### src/rtl/deb_pkg.sv
// Shared definitions for the multi-channel button debouncer: FSM state encodings
// and the counter width helper.
package deb_pkg;

   localparam int unsigned STATE_W = 3;

   localparam logic [STATE_W-1:0] ST_UP         = 3'd0;
   localparam logic [STATE_W-1:0] ST_TRANS_DOWN = 3'd1;
   localparam logic [STATE_W-1:0] ST_HOLD_DOWN  = 3'd2;
   localparam logic [STATE_W-1:0] ST_DOWN       = 3'd3;
   localparam logic [STATE_W-1:0] ST_TRANS_UP   = 3'd4;
   localparam logic [STATE_W-1:0] ST_HOLD_UP    = 3'd5;

   // Bits needed to hold the values 0..max_val inclusive
   function automatic int unsigned cnt_w(input int unsigned max_val);
      int unsigned w;
      w = 1;
      while ((64'd1 << w) <= 64'(max_val)) w = w + 1;
      return w;
   endfunction

endpackage

### src/rtl/deb_chan.sv
// One debounce channel: polarity fix, 2-flop synchroniser, debounce FSM and the
// press-age / auto-repeat counters that produce the long and rpt strobes.
module deb_chan
   import deb_pkg::*;
#(
   parameter int unsigned HOLD_CYCLES   = 32'd2000000,
   parameter int unsigned LONG_CYCLES   = 32'd12000000,
   parameter int unsigned REPEAT_CYCLES = 32'd3000000,
   parameter bit          REPEAT_EN     = 1'b1,
   parameter bit          ACTIVE_LOW    = 1'b0
) (
   input  logic clk,
   input  logic rst_n,
   input  logic i_btn,
   output logic o_down,
   output logic o_up,
   output logic o_is_down,
   output logic o_is_up,
   output logic o_long,
   output logic o_rpt
);

   localparam int unsigned HW = cnt_w(HOLD_CYCLES);
   localparam int unsigned AW = cnt_w(LONG_CYCLES);
   localparam int unsigned RW = cnt_w(REPEAT_CYCLES);

   localparam logic [HW-1:0] HOLD_LAST = HW'(HOLD_CYCLES - 1);
   localparam logic [AW-1:0] AGE_LONG  = AW'(LONG_CYCLES);
   localparam logic [RW-1:0] RPT_LAST  = RW'(REPEAT_CYCLES);

   logic [1:0]         r_sync;
   logic [STATE_W-1:0] r_state;
   logic [STATE_W-1:0] w_next;
   logic [HW-1:0]      r_hold_cnt;
   logic [AW-1:0]      r_age;
   logic [RW-1:0]      r_rpt_cnt;
   logic               r_long_seen;
   logic               w_pressed;
   logic               w_hold_done;
   logic               w_is_down;
   logic               w_long;
   logic               w_rpt;

   // Normalise polarity so 1 means pressed, then synchronise
   always_ff @(posedge clk or negedge rst_n) begin
      if (!rst_n) r_sync <= 2'b00;
      else        r_sync <= {r_sync[0], i_btn ^ ACTIVE_LOW};
   end

   assign w_pressed   = r_sync[1];
   assign w_hold_done = (r_hold_cnt == HOLD_LAST);

   always_ff @(posedge clk or negedge rst_n) begin
      if (!rst_n) r_state <= ST_UP;
      else        r_state <= w_next;
   end

   always_comb begin
      w_next = r_state;
      case (r_state)
         ST_UP:         if (w_pressed) w_next = ST_TRANS_DOWN;
         ST_TRANS_DOWN: w_next = ST_HOLD_DOWN;
         ST_HOLD_DOWN:  if (w_hold_done) w_next = ST_DOWN;
         ST_DOWN:       if (!w_pressed) w_next = ST_TRANS_UP;
         ST_TRANS_UP:   w_next = ST_HOLD_UP;
         ST_HOLD_UP:    if (w_hold_done) w_next = ST_UP;
         default:       w_next = ST_UP;
      endcase
   end

   always_comb begin
      o_down    = 1'b0;
      o_up      = 1'b0;
      w_is_down = 1'b0;
      case (r_state)
         ST_TRANS_DOWN: begin
            o_down    = 1'b1;
            w_is_down = 1'b1;
         end
         ST_HOLD_DOWN, ST_DOWN: w_is_down = 1'b1;
         ST_TRANS_UP:           o_up = 1'b1;
         default: ;
      endcase
   end

   // Lockout counter: cleared on entry to a hold window, runs HOLD_CYCLES inside it
   always_ff @(posedge clk or negedge rst_n) begin
      if (!rst_n) begin
         r_hold_cnt <= '0;
      end else if (r_state == ST_TRANS_DOWN || r_state == ST_TRANS_UP) begin
         r_hold_cnt <= '0;
      end else if ((r_state == ST_HOLD_DOWN || r_state == ST_HOLD_UP) && !w_hold_done) begin
         r_hold_cnt <= r_hold_cnt + HW'(1);
      end
   end

   assign w_long = w_is_down && !r_long_seen && (r_age == AGE_LONG);
   assign w_rpt  = REPEAT_EN && w_is_down && r_long_seen && (r_rpt_cnt == RPT_LAST);

   // Age is 0 during TRANS_DOWN; repeat phase starts the cycle after long
   always_ff @(posedge clk or negedge rst_n) begin
      if (!rst_n) begin
         r_age       <= '0;
         r_rpt_cnt   <= '0;
         r_long_seen <= 1'b0;
      end else if (w_next == ST_TRANS_DOWN) begin
         r_age       <= '0;
         r_rpt_cnt   <= '0;
         r_long_seen <= 1'b0;
      end else if (w_is_down) begin
         if (r_age != AGE_LONG) r_age <= r_age + AW'(1);
         if (w_long) begin
            r_long_seen <= 1'b1;
            r_rpt_cnt   <= RW'(1);
         end else if (r_long_seen) begin
            r_rpt_cnt <= (r_rpt_cnt == RPT_LAST) ? RW'(1) : r_rpt_cnt + RW'(1);
         end
      end
   end

   assign o_is_down = w_is_down;
   assign o_is_up   = ~w_is_down;
   assign o_long    = w_long;
   assign o_rpt     = w_rpt;

endmodule

### src/rtl/deb_array.sv
// Multi-channel button debouncer for the sequencer front panel: one independent
// deb_chan per button pin.
module deb_array
   import deb_pkg::*;
#(
   parameter int unsigned N             = 4,
   parameter int unsigned HOLD_CYCLES   = 32'd2000000,
   parameter int unsigned LONG_CYCLES   = 32'd12000000,
   parameter int unsigned REPEAT_CYCLES = 32'd3000000,
   parameter bit          REPEAT_EN     = 1'b1,
   parameter bit          ACTIVE_LOW    = 1'b0
) (
   input  logic         clk,
   input  logic         rst_n,
   input  logic [N-1:0] btn,
   output logic [N-1:0] down,
   output logic [N-1:0] up,
   output logic [N-1:0] is_down,
   output logic [N-1:0] is_up,
   output logic [N-1:0] long,
   output logic [N-1:0] rpt
);

   localparam int unsigned CHK_STATE_W = STATE_W;

   if (N < 1) begin : g_bad_n
      $error("deb_array: N must be at least 1");
   end
   if (HOLD_CYCLES < 1 || LONG_CYCLES < 1 || REPEAT_CYCLES < 1 || CHK_STATE_W != 3) begin : g_bad_cycles
      $error("deb_array: cycle parameters must be at least 1");
   end

   for (genvar gi = 0; gi < N; gi++) begin : g_chan
      deb_chan #(
         .HOLD_CYCLES   (HOLD_CYCLES),
         .LONG_CYCLES   (LONG_CYCLES),
         .REPEAT_CYCLES (REPEAT_CYCLES),
         .REPEAT_EN     (REPEAT_EN),
         .ACTIVE_LOW    (ACTIVE_LOW)
      ) u_chan (
         .clk       (clk),
         .rst_n     (rst_n),
         .i_btn     (btn[gi]),
         .o_down    (down[gi]),
         .o_up      (up[gi]),
         .o_is_down (is_down[gi]),
         .o_is_up   (is_up[gi]),
         .o_long    (long[gi]),
         .o_rpt     (rpt[gi])
      );
   end

endmodule

### config.mk
export PLATFORM = ihp-sg13g2
export DESIGN_NAME = deb_array
export DESIGN_NICKNAME = d
export VERILOG_FILES = /design/src/rtl/deb_pkg.sv /design/src/rtl/deb_chan.sv /design/src/rtl/deb_array.sv
export SDC_FILE = /design/constraint.sdc
export NUM_CORES = 1
export LEC_CHECK = 0
export BUFFER_PORTS_ARGS = -buffer_cell sg13g2_buf_2
export CAP_MARGIN = 0
export CELL_PAD_IN_SITES_DETAIL_PLACEMENT = 0
export CELL_PAD_IN_SITES_GLOBAL_PLACEMENT = 1
export CORE_AREA = 18 18 300 303
export DETAILED_ROUTE_END_ITERATION = 10
export DIE_AREA = 0 0 318 321
export PLACE_DENSITY = 0.78
export SYNTH_ARGS = -nofsm -noshare
export SYNTH_HDL_FRONTEND = slang
export SYNTH_SLANG_ARGS = --single-unit
### constraint.sdc
create_clock -name clk -period 3.5 [get_ports clk]
set_input_delay 0.875 -clock clk [delete_from_list [all_inputs] [get_ports clk]]
set_output_delay 0.875 -clock clk [all_outputs]
set_load 0.01 [all_outputs]
======== After elaboration in Yosys (flattened, before gate mapping) ========
Index checks and enable logic that the tools add are counted.
storage, ports and cells
  register bits ........................... 292
  bits of input ports ..................... 6
  output and inout bits ................... 24
  word-level logic and storage cells ...... 240
cells by class
  add/subtract/negate cells ............... 12
  eq/ne operators ......................... 40
  mux-type cells .......................... 84
  bitwise gates (word level) .............. 4
  reduce and logical (&&, ||, !) cells .... 76
operator list
  cell                                                 count
  two-way mux 22 bit                                   20
  two-way mux 24 bit                                   12
  two-way mux 21 bit                                   8
  adder 24 x 1 -> 24 bit, second input constant        4
  equality test 24 bit, second input constant          4
  != test 24 bit, second input constant                4
  adder 22 x 1 -> 22 bit, second input constant        4
  equality test 22 bit, second input constant          4
  adder 21 x 1 -> 21 bit, second input constant        4
  equality test 21 bit, second input constant          4
  one-hot mux 3 bit (6 select lines)                   4
  two-way mux 3 bit                                    16
  nonzero test 2 bit                                   16
  equality test 3 x 1 -> 1 bit, second input constant  8
  equality test 3 x 2 -> 1 bit, second input constant  8
  equality test 3 bit, second input constant           8
  two-way mux 1 bit                                    24
  AND reduction 2 bit                                  12
  logical AND 1 bit                                    20
  zero test 3 bit                                      4
  nonzero test 3 bit                                   4
  OR reduction 3 bit                                   4
  zero test 1 bit                                      8
  logical OR 1 bit                                     8
  NOT 1 bit                                            4

======== Longest topological paths before layout ========
Gate-level depths: netlist of run 1.
  word-level depth ........................ 8
  gate-level depth with buffers ........... 12
  mapped depth without buffers ............ 6

======== Modules after synthesis ========
Synthesis of run 1 repeated with hierarchy kept, for this count alone.
unflattened totals
  cell total of the unflattened synthesis .. 1,945
  area, all modules ....................... 30,589.8 µm²
by module, submodules not included
  module                            instances  cells each  area each (µm²)  seq. area each (µm²)
  deb_chan at g_chan[1].u_chan ...  2          500         7,727.1          3,576.2
  deb_chan at g_chan[0].u_chan      1          473         7,613.1          3,576.2
  deb_chan at g_chan[3].u_chan      1          472         7,522.5          3,576.2

======== Worst setup path after synthesis of run 1 ========
No wires, ideal clock.
  kind .................................... register -> output
  start point ............................. register g_chan[2].u_chan.r_age[16]
  end point ............................... output long[2]
  data arrival time ....................... 0.991 ns
  data required time ...................... 2.625 ns
  path slack .............................. 1.634 ns
  cell stages (with the launch flop) ...... 7
  path buffers ............................ 3
  cell sequence ........................... dfrbpq_1 > buf_8 > nand4_1 > or3_1 > buf_1 > nor4_1 > buf_1
on the way
  cells in the longest elaborated chain, start to end .. 2
RTL lines
  what                    line             text
  from (decl)             deb_chan.sv:35   logic [AW-1:0] r_age;
  from (signal assigned)  deb_chan.sv:111  if (r_age != AGE_LONG) r_age <= r_age + AW'(1);
  equality test 24 bit    deb_chan.sv:97   assign w_long = w_is_down && !r_long_seen && (r_age == AGE_LONG);
  logical AND 1 bit       deb_chan.sv:97
  to (decl)               deb_array.sv:20  output logic [N-1:0] long,
No other way between the ends.

======== Worst setup path in the final report of run 1 ========
Same ends and word-level chain as after synthesis.

==> results of run 1 <==
## final timing paths
kind,from,endpoint,slack [ps],cells past startpoint
worst max-delay path,g_chan[2].u_chan.r_age[16],long[2],1140,4
worst min-delay path,g_chan[2].u_chan.r_sync[0],g_chan[2].u_chan.r_sync[1],190,0
worst max register to register,g_chan[0].u_chan.r_age[0],g_chan[0].u_chan.r_rpt_cnt[21],1490,8
worst min register to register,g_chan[2].u_chan.r_sync[0],g_chan[2].u_chan.r_sync[1],190,0
max in group asynchronous,rst_n,g_chan[2].u_chan.r_rpt_cnt[12],1680,5
min in group asynchronous,rst_n,g_chan[3].u_chan.r_sync[0],870,1
## registers in the layout (all words and copies together), names as in the netlist
signal                     cells
g_chan.u_chan.r_age           96
g_chan.u_chan.r_hold_cnt      84
g_chan.u_chan.r_long_seen      4
g_chan.u_chan.r_rpt_cnt       88
g_chan.u_chan.r_state         12
g_chan.u_chan.r_sync           8
## cells in the final DEF (no fill, tap or decap), types with 77 or more instances in the layout
cell type    n
buf_1      130
nand2_1    120
nor2_1     230
nand3_1    124
a21oi_1     92
xor2_1      95
o21ai_1    119
nand4_1     88
dfrbpq_1   292
inv_1       77
## cell families (layout without fill, tap and decap cells)
family	count (synthesis)	after routing	synth area share
buffers and inverters	400	287	0.0978
muxes	13	13	0.00748
AOI/OAI and AO/OA	253	253	0.0772
xor gates and xnor gates	165	165	0.0760
and+or+nand+nor	962	962	0.288
DFF	292	292	0.454
## power groups by stage
| stage | clock [mW] | sequential, mW | combinational, mW |
|---|---|---|---|
| floorplan | 0 | 4.99 | 1.65 |
| global placement | 0 | 5.12 | 1.80 |
| detailed placement | 0 | 5.13 | 1.83 |
| CTS | 3.11 | 5.09 | 1.84 |
| global route | 3.23 | 5.12 | 2.06 |
| finish | 3.07 | 5.10 | 1.83 |
## area by class of cell
cell class              instances  area, um2  share of cell area
clock buffers                  49       2220              0.0688
clock inverters                 1       10.9            0.000337
inverters                      77        419              0.0130
multi-input cells            1393      14100               0.438
flip-flops and latches        292      14300               0.443
repair buffers                160       1220              0.0376
## layer usage
layer / routed length, um / share of wire / GRT usage
Metal5: 0 / 0 / 0
Metal4: 508 / 0.010 / 0.000210
Metal3: 20900 / 0.43 / 0.0965
Metal2: 27000 / 0.56 / 0.156
## critical path, cell delays in order (launching register included)
cell      delay [ps]
dfrbpq_1         210
nand4_1          210
or3_1            230
nor4_1           370
buf_2            180
==> results_dict.tcl, run 1 <==
set metrics [dict create \
    status "completed" \
    taps 0 \
    synthCells 2085 \
    synth_top_cell_by_area "dfrbpq_1" \
    final_layout_size_suffix_gt1_frac 0.0456 \
    yosysMostFrequentCell "dfrbpq_1" \
    gp_congestion 0.462 \
    ys_seq_area_frac 0.454 \
    wl_mm 48.4 \
    p_clk_frac 0.307 \
    wl_per_cell_um 24.5 \
    drv_slew 0 \
    syn2layout_area_growth_pct 2.49 \
    clk_pin_slew_ps 20 \
    cp-start-kind "register" \
    setup_viol 0 \
    dieArea_um2 102000 \
    num_io_pins 30 \
    drv_fanout 0 \
    rsz0062_at_grt "false" \
    clock_latency_ps 270 \
    pwr_density_cell_nw_per_um2 309 \
    fin_skew_ps 5.64 \
    endpoint_kind "output port" \
    cts_resized 0 \
    firstDrtPassIters 4 \
    hold_slack_ps 194 \
    ys_top_cells_by_area "dfrbpq_1, buf_1, nor2_1, xor2_1, nand3_1" \
    fp.dieH_um 321 \
    synth_top_cell_area_share 0.454 \
    tightest_slew_ps 608 \
    numCtsBuffers 46 \
    ant_nets 0 \
    grt_pass1_wl_mm 80.5 \
    p_leak_nw 3130 \
    h-tree-depth 3 \
    postCtsSetupBuffers 0 \
    avgViaCountPerCell 6.67 \
    internal_power_mw 7.54 \
    synth_top_cells_by_count "dfrbpq_1, buf_1, nor2_1" \
    cts_tree "built" \
    cts_hold_buffers 0 \
    avgSynthCellArea_um2 15.1 \
    timing.fmax_ghz 0.424 \
    worst-path-max-fanout 4 \
    fillers 4872 \
    finalCriticalPeriod_ps 2360 \
    dp_hpwl_mm 35.5 \
    placed_cells 1922 \
    finalSetupTns_ps 0 \
    placementRows 75 \
    combPwrFrac 0.183 \
    final_core_util 0.405 \
    first_iter_violations 545 \
    p_sw_mw 2.45 \
    cts.path.max_buffers 3 \
    die_w_um 318 \
    core_um2 79900 \
    io_buffers 29 \
    grt_antenna_before_repair 0 \
    post_dp_cell_area_um2 30100 \
    drc_errors 0 \
    cp.arrival_ps 1480 \
    timing_hold_violations_final 0 \
    num_antenna_cells 0 \
    worst_slack_ps 1140 \
    seqPwrFrac 0.510 \
    criticalPathCategory "reg2out" \
    swShare 0.245 \
    yosysWarnings 1 \
    numClockSinks 292 \
    grt_max_degree 9 \
    syn_area_um2 31500 \
    synth_nets 2091 \
    final_cells 1972 \
    synth.distinct_cells 31 \
    grt_pass1_vias 13396 \
    synth-seq-cells 292 \
    num_vias 13157 \
    max_slew_margin 0.757 \
    crit_required_ps 2620 \
    drv_cap 0 \
    finalInstanceArea_um2 32300 \
    ys.flop_type "dfrbpq_1" \
    start_util 0.395 \
    peakVddDrop_mv 5.50 \
    total_power_mw 9.99 \
    layout.nets 1976 \
    track_usage 0.0616 \
    fin_crit_sh 0.673 \
    overflow 0 \
    root_buffer "buf_16" \
    hp-class "reg2reg" \
    place_ws_ps 1360 \
]
(Power assumes the default switching activity.)
==> inputs of run 2 (changes only) <==
==> constraint.sdc (replaced) <==
create_clock -name clk -period 2.4 [get_ports clk]
set_input_delay 0.6 -clock clk [delete_from_list [all_inputs] [get_ports clk]]
set_output_delay 0.6 -clock clk [all_outputs]
set_load 0.01 [all_outputs]
==> results_dict.tcl, run 2 (synthesis results as in run 1) <==
set metrics [dict create \
    top_register "g_chan.u_chan.r_age" \
    root_buffer "buf_16" \
    grt_max_degree 9 \
    cts_hold_buffers 0 \
    syn2layout_area_growth_pct 2.81 \
    drc_errors 0 \
    num_antenna_cells 0 \
    largest_reg_flops 96 \
    tightest_slew_ps 571 \
    place_ws_ps 587 \
    grt_pass1_wl_mm 80.7 \
    grt_antenna_before_repair 0 \
    final_cell_mix "dfrbpq_1, nor2_1, buf_1" \
    avgViaCountPerCell 6.62 \
    dr_wl_metal3_mm 21.5 \
    peakVddDrop_mv 13.3 \
    worst_slack_ps 337 \
    wl_metal2_mm 25.7 \
    finalInstanceArea_um2 32400 \
    ant_nets 0 \
    crit_required_ps 1800 \
    top_regs "g_chan.u_chan.r_age (96), g_chan.u_chan.r_rpt_cnt (88), g_chan.u_chan.r_hold_cnt (84)" \
    fin_skew_ps 6.02 \
    firstDrtPassIters 4 \
    start_util 0.395 \
    worst-path-max-fanout 6 \
    hold_slack_ps 190 \
    track_usage 0.0619 \
    gp_congestion 0.468 \
    drv_cap 0 \
    io_buffers 29 \
    rsz0062_at_grt "false" \
    wl_metal4_um 961 \
    cts_resized 0 \
    fin_crit_sh 0.859 \
    cp.arrival_ps 1460 \
    dieArea_um2 102000 \
    max_slew_margin 0.772 \
    endpoint_kind "output port" \
    overflow 0 \
    final_cells 1983 \
    grt_pass1_vias 13491 \
    h-tree-depth 3 \
    clock_latency_ps 270 \
    clk_pin_slew_ps 30 \
    drv_fanout 0 \
    postCtsSetupBuffers 0 \
    p_leak_nw 3130 \
    criticalPathCategory "reg2out" \
    cts.path.max_buffers 3 \
    dp_hpwl_mm 35.4 \
    numCtsBuffers 46 \
    core_um2 79900 \
    final_core_util 0.406 \
    num_io_pins 30 \
    first_iter_violations 640 \
    final_common_cell "dfrbpq_1" \
    num_vias 13134 \
    post_dp_cell_area_um2 30200 \
    finalCriticalPeriod_ps 2060 \
    numClockSinks 292 \
    final_layout_size_suffix_gt1_frac 0.0474 \
    die_w_um 318 \
    cp-start-kind "register" \
    placed_cells 1933 \
    wl_mm 48.1 \
    cts_tree "built" \
    layout.nets 1987 \
    status "completed" \
    pwr_density_cell_nw_per_um2 449 \
    hp-class "reg2reg" \
    placementRows 75 \
    taps 0 \
    total_power_mw 14.5 \
    fp.dieH_um 321 \
    timing.fmax_ghz 0.485 \
    finalSetupTns_ps 0 \
    setup_viol 0 \
    timing_hold_violations_final 0 \
    wl_per_cell_um 24.3 \
    drv_slew 0 \
]
==> run 2: layout make-up <==
cell class              count  area [um2]
multi-input cells        1393       14100
repair buffers            171        1320
inverters                  77         419
clock inverters             1        10.9
fillers                  4842       47500
clock buffers              49        2220
flip-flops and latches    292       14300
==> run 2: worst max-delay path: stages (launching register included) <==
cell,delay (ps)
dfrbpq_1,220
nor4_1,170
nand4_1,240
nor4_1,380
buf_2,180
==> run 2: worst paths after layout <==
path                                       startpoint                             end  slack, ps  cells past startpoint
hold reg to reg            g_chan[2].u_chan.r_sync[0]      g_chan[2].u_chan.r_sync[1]        190                      0
setup reg to reg            g_chan[0].u_chan.r_age[1]  g_chan[0].u_chan.r_rpt_cnt[21]        600                      7
max in group asynchronous                       rst_n  g_chan[3].u_chan.r_rpt_cnt[20]       1160                      4
min in group asynchronous                       rst_n    g_chan[3].u_chan.r_long_seen        730                      2
hold / removal             g_chan[2].u_chan.r_sync[0]      g_chan[2].u_chan.r_sync[1]        190                      0
setup / recovery            g_chan[2].u_chan.r_age[1]                         long[2]        340                      4
==> run 2: report_power, final <==
group	switching (mW)	internal [mW]	total [mW]
registers	0.285	7.16	7.44
logic	1.77	0.868	2.64
clock network	1.49	2.97	4.46
total	3.54	11.0	14.5
==> run 2: layer usage <==
layer,vias to the layer above,track usage,share of wire
Metal1,6984,-,-
Metal2,5970,0.153,0.53
Metal3,180,0.0990,0.45
Metal4,0,0.00139,0.020
Metal5,-,0,0
==> inputs of run 3 (changes only) <==
--- a/config.mk
+++ b/config.mk
@@ -5,14 +5,15 @@
 export SDC_FILE = /design/constraint.sdc
 export NUM_CORES = 1
 export LEC_CHECK = 0
+export ABC_AREA = 1
 export BUFFER_PORTS_ARGS = -buffer_cell sg13g2_buf_2
 export CAP_MARGIN = 0
 export CELL_PAD_IN_SITES_DETAIL_PLACEMENT = 0
 export CELL_PAD_IN_SITES_GLOBAL_PLACEMENT = 1
-export CORE_AREA = 18 18 300 303
+export CORE_AREA = 18 18 287 290
 export DETAILED_ROUTE_END_ITERATION = 10
-export DIE_AREA = 0 0 318 321
-export PLACE_DENSITY = 0.78
+export DIE_AREA = 0 0 305 308
+export PLACE_DENSITY = 0.79
 export SYNTH_ARGS = -nofsm -noshare
 export SYNTH_HDL_FRONTEND = slang
 export SYNTH_SLANG_ARGS = --single-unit
==> results_dict.tcl, run 3 <==
set metrics [dict create \
    fp.dieH_um 308 \
    criticalPathCategory "reg2reg" \
    syn2layout_area_growth_pct 7.15 \
    crit_required_ps 2590 \
    final_cells 2047 \
    grt_max_degree 9 \
    seqPwrFrac 0.540 \
    drv_fanout 0 \
    cts.path.max_buffers 3 \
    syn_area_um2 28700 \
    pwr_density_cell_nw_per_um2 458 \
    p_leak_nw 2730 \
    dieArea_um2 93900 \
    combPwrFrac 0.168 \
    cp-start-kind "register" \
    swShare 0.238 \
    total_power_mw 14.1 \
    top_regs "g_chan.u_chan.r_age (96), g_chan.u_chan.r_rpt_cnt (88), g_chan.u_chan.r_hold_cnt (84)" \
    cts_resized 0 \
    placementRows 71 \
    status "completed" \
    p_sw_mw 3.35 \
    fin_skew_ps 10.1 \
    cts_hold_buffers 0 \
    numCtsBuffers 46 \
    finalCriticalPeriod_ps 1990 \
    taps 0 \
    num_vias 12702 \
    timing_hold_violations_final 0 \
    postCtsSetupBuffers 0 \
    yosysWarnings 1 \
    final_layout_size_suffix_gt1_frac 0.0938 \
    fin_crit_sh 0.830 \
    largest_reg_flops 96 \
    cp.arrival_ps 2180 \
    final_common_cell "inv_1" \
    layout.nets 2051 \
    fillers 4387 \
    internal_power_mw 10.7 \
    avgViaCountPerCell 6.21 \
    drv_slew 0 \
    die_w_um 305 \
    grt_pass1_vias 13259 \
    avgSynthCellArea_um2 14.4 \
    worst-path-max-fanout 7 \
    start_util 0.398 \
    peakVddDrop_mv 11.2 \
    gp_congestion 0.468 \
    placed_cells 1997 \
    endpoint_kind "register" \
    synth-seq-cells 292 \
    core_um2 72000 \
    top_register "g_chan.u_chan.r_age" \
    h-tree-depth 3 \
    drc_errors 0 \
    firstDrtPassIters 5 \
    tightest_slew_ps 427 \
    timing.fmax_ghz 0.502 \
    synth.distinct_cells 34 \
    final_cell_mix "inv_1, dfrbpq_1, nor2_1" \
    cts_tree "built" \
    hold_slack_ps 192 \
    yosysMostFrequentCell "inv_1" \
    ys_seq_area_frac 0.499 \
    synth_top_cells_by_count "inv_1, dfrbpq_1, nor2_1" \
    wl_per_cell_um 22.0 \
    synthCells 1990 \
    wl_mm 44.9 \
    grt_antenna_before_repair 0 \
    overflow 0 \
    finalSetupTns_ps 0 \
    track_usage 0.0633 \
    root_buffer "buf_8" \
    clk_pin_slew_ps 30 \
    io_buffers 29 \
    hp-class "reg2reg" \
    ant_nets 0 \
    synth_nets 1996 \
    dp_hpwl_mm 33.9 \
    rsz0062_at_grt "false" \
    clock_latency_ps 310 \
    max_slew_margin 0.830 \
    p_clk_frac 0.293 \
    grt_pass1_wl_mm 76.3 \
    num_io_pins 30 \
    synth_top_cell_area_share 0.499 \
    ys_top_cells_by_area "dfrbpq_1, nor2_1, nand2_1, inv_1, nor3_1" \
    drv_cap 0 \
    first_iter_violations 549 \
    setup_viol 0 \
    ys.flop_type "dfrbpq_1" \
    num_antenna_cells 0 \
    synth_top_cell_by_area "dfrbpq_1" \
    numClockSinks 292 \
]
run 3: cell types whose count changed after synthesis, moves of 46 or more:
cell,previous run,this run
buf_1,232,74
xnor2_1,70,16
nand2_1,120,223
or3_1,47,0
and2_1,56,10
xor2_1,95,1
nor3_1,49,172
inv_1,77,296
run 3: metal layers:
metal	wire length, um	vias up	track usage
Metal5	6	-	0
Metal4	672	2	0.000551
Metal3	20000	125	0.104
Metal2	24200	5746	0.154
Metal1	-	6829	-
run 3: final cells by class:
| type | instances | area [um2] | area share |
|---|---|---|---|
| clock inverter | 1 | 10.9 | 0.000354 |
| inverter | 323 | 1880 | 0.0613 |
| sequential | 292 | 14300 | 0.466 |
| multi-input combinational | 1256 | 11500 | 0.373 |
| clock buffer | 49 | 2030 | 0.0660 |
| timing repair buffer | 126 | 1020 | 0.0333 |
run 3: cell families (layout without fill, tap and decap cells):
| logic type | Yosys count | count (layout) | share of synthesized area |
|---|---|---|---|
| XOR/XNOR | 17 | 17 | 0.00861 |
| flip-flops | 292 | 292 | 0.499 |
| buffers and inverters | 442 | 499 | 0.101 |
| AO/OA/AOI/OAI | 219 | 219 | 0.0737 |
| AND/OR/NAND/NOR | 1020 | 1020 | 0.318 |
run 3: worst max-delay path, stage by stage, from the launching register on:
cell	delay (ps)
dfrbpq_1	210
inv_1	120
nand3_1	310
nand3_1	140
nand4_1	230
nor3_2	240
nand3_1	210
nor3_2	180
nand2_2	90
nand2b_2	40
nor2b_2	90
run 3: path summary, 6_finish.rpt:
kind	endpoint	slack [ps]	from	cells after the start
max	g_chan[0].u_chan.r_rpt_cnt[21]	410	g_chan[0].u_chan.r_state[2]	10
max reg2reg	g_chan[0].u_chan.r_rpt_cnt[21]	410	g_chan[0].u_chan.r_state[2]	10
min	g_chan[0].u_chan.r_sync[1]	190	g_chan[0].u_chan.r_sync[0]	0
max in group asynchronous	g_chan[0].u_chan.r_hold_cnt[1]	1110	rst_n	4
min reg2reg	g_chan[0].u_chan.r_sync[1]	190	g_chan[0].u_chan.r_sync[0]	0
min in group asynchronous	g_chan[2].u_chan.r_age[8]	750	rst_n	2
run 3: power by group through the flow:
stage               combinational, mW  sequential, mW  clock [mW]
finish                           2.36            7.58        4.12
global route                     2.70            7.63        4.37
CTS                              2.39            7.58        4.20
detailed placement               2.38            7.64           0
global placement                 2.34            7.62           0
floorplan                        1.89            7.51           0
run 3: per-stage QoR:
step | worst slack (ps) | cell area [um2] | utilization
finish | 407 | 30700 | 0.426
global route | 112 | 30700 | 0.426
CTS | 349 | 30700 | 0.426
detailed placement | 443 | 28700 | 0.398
global placement | 511 | 28700 | 0.398
floorplan | 807 | 28700 | -
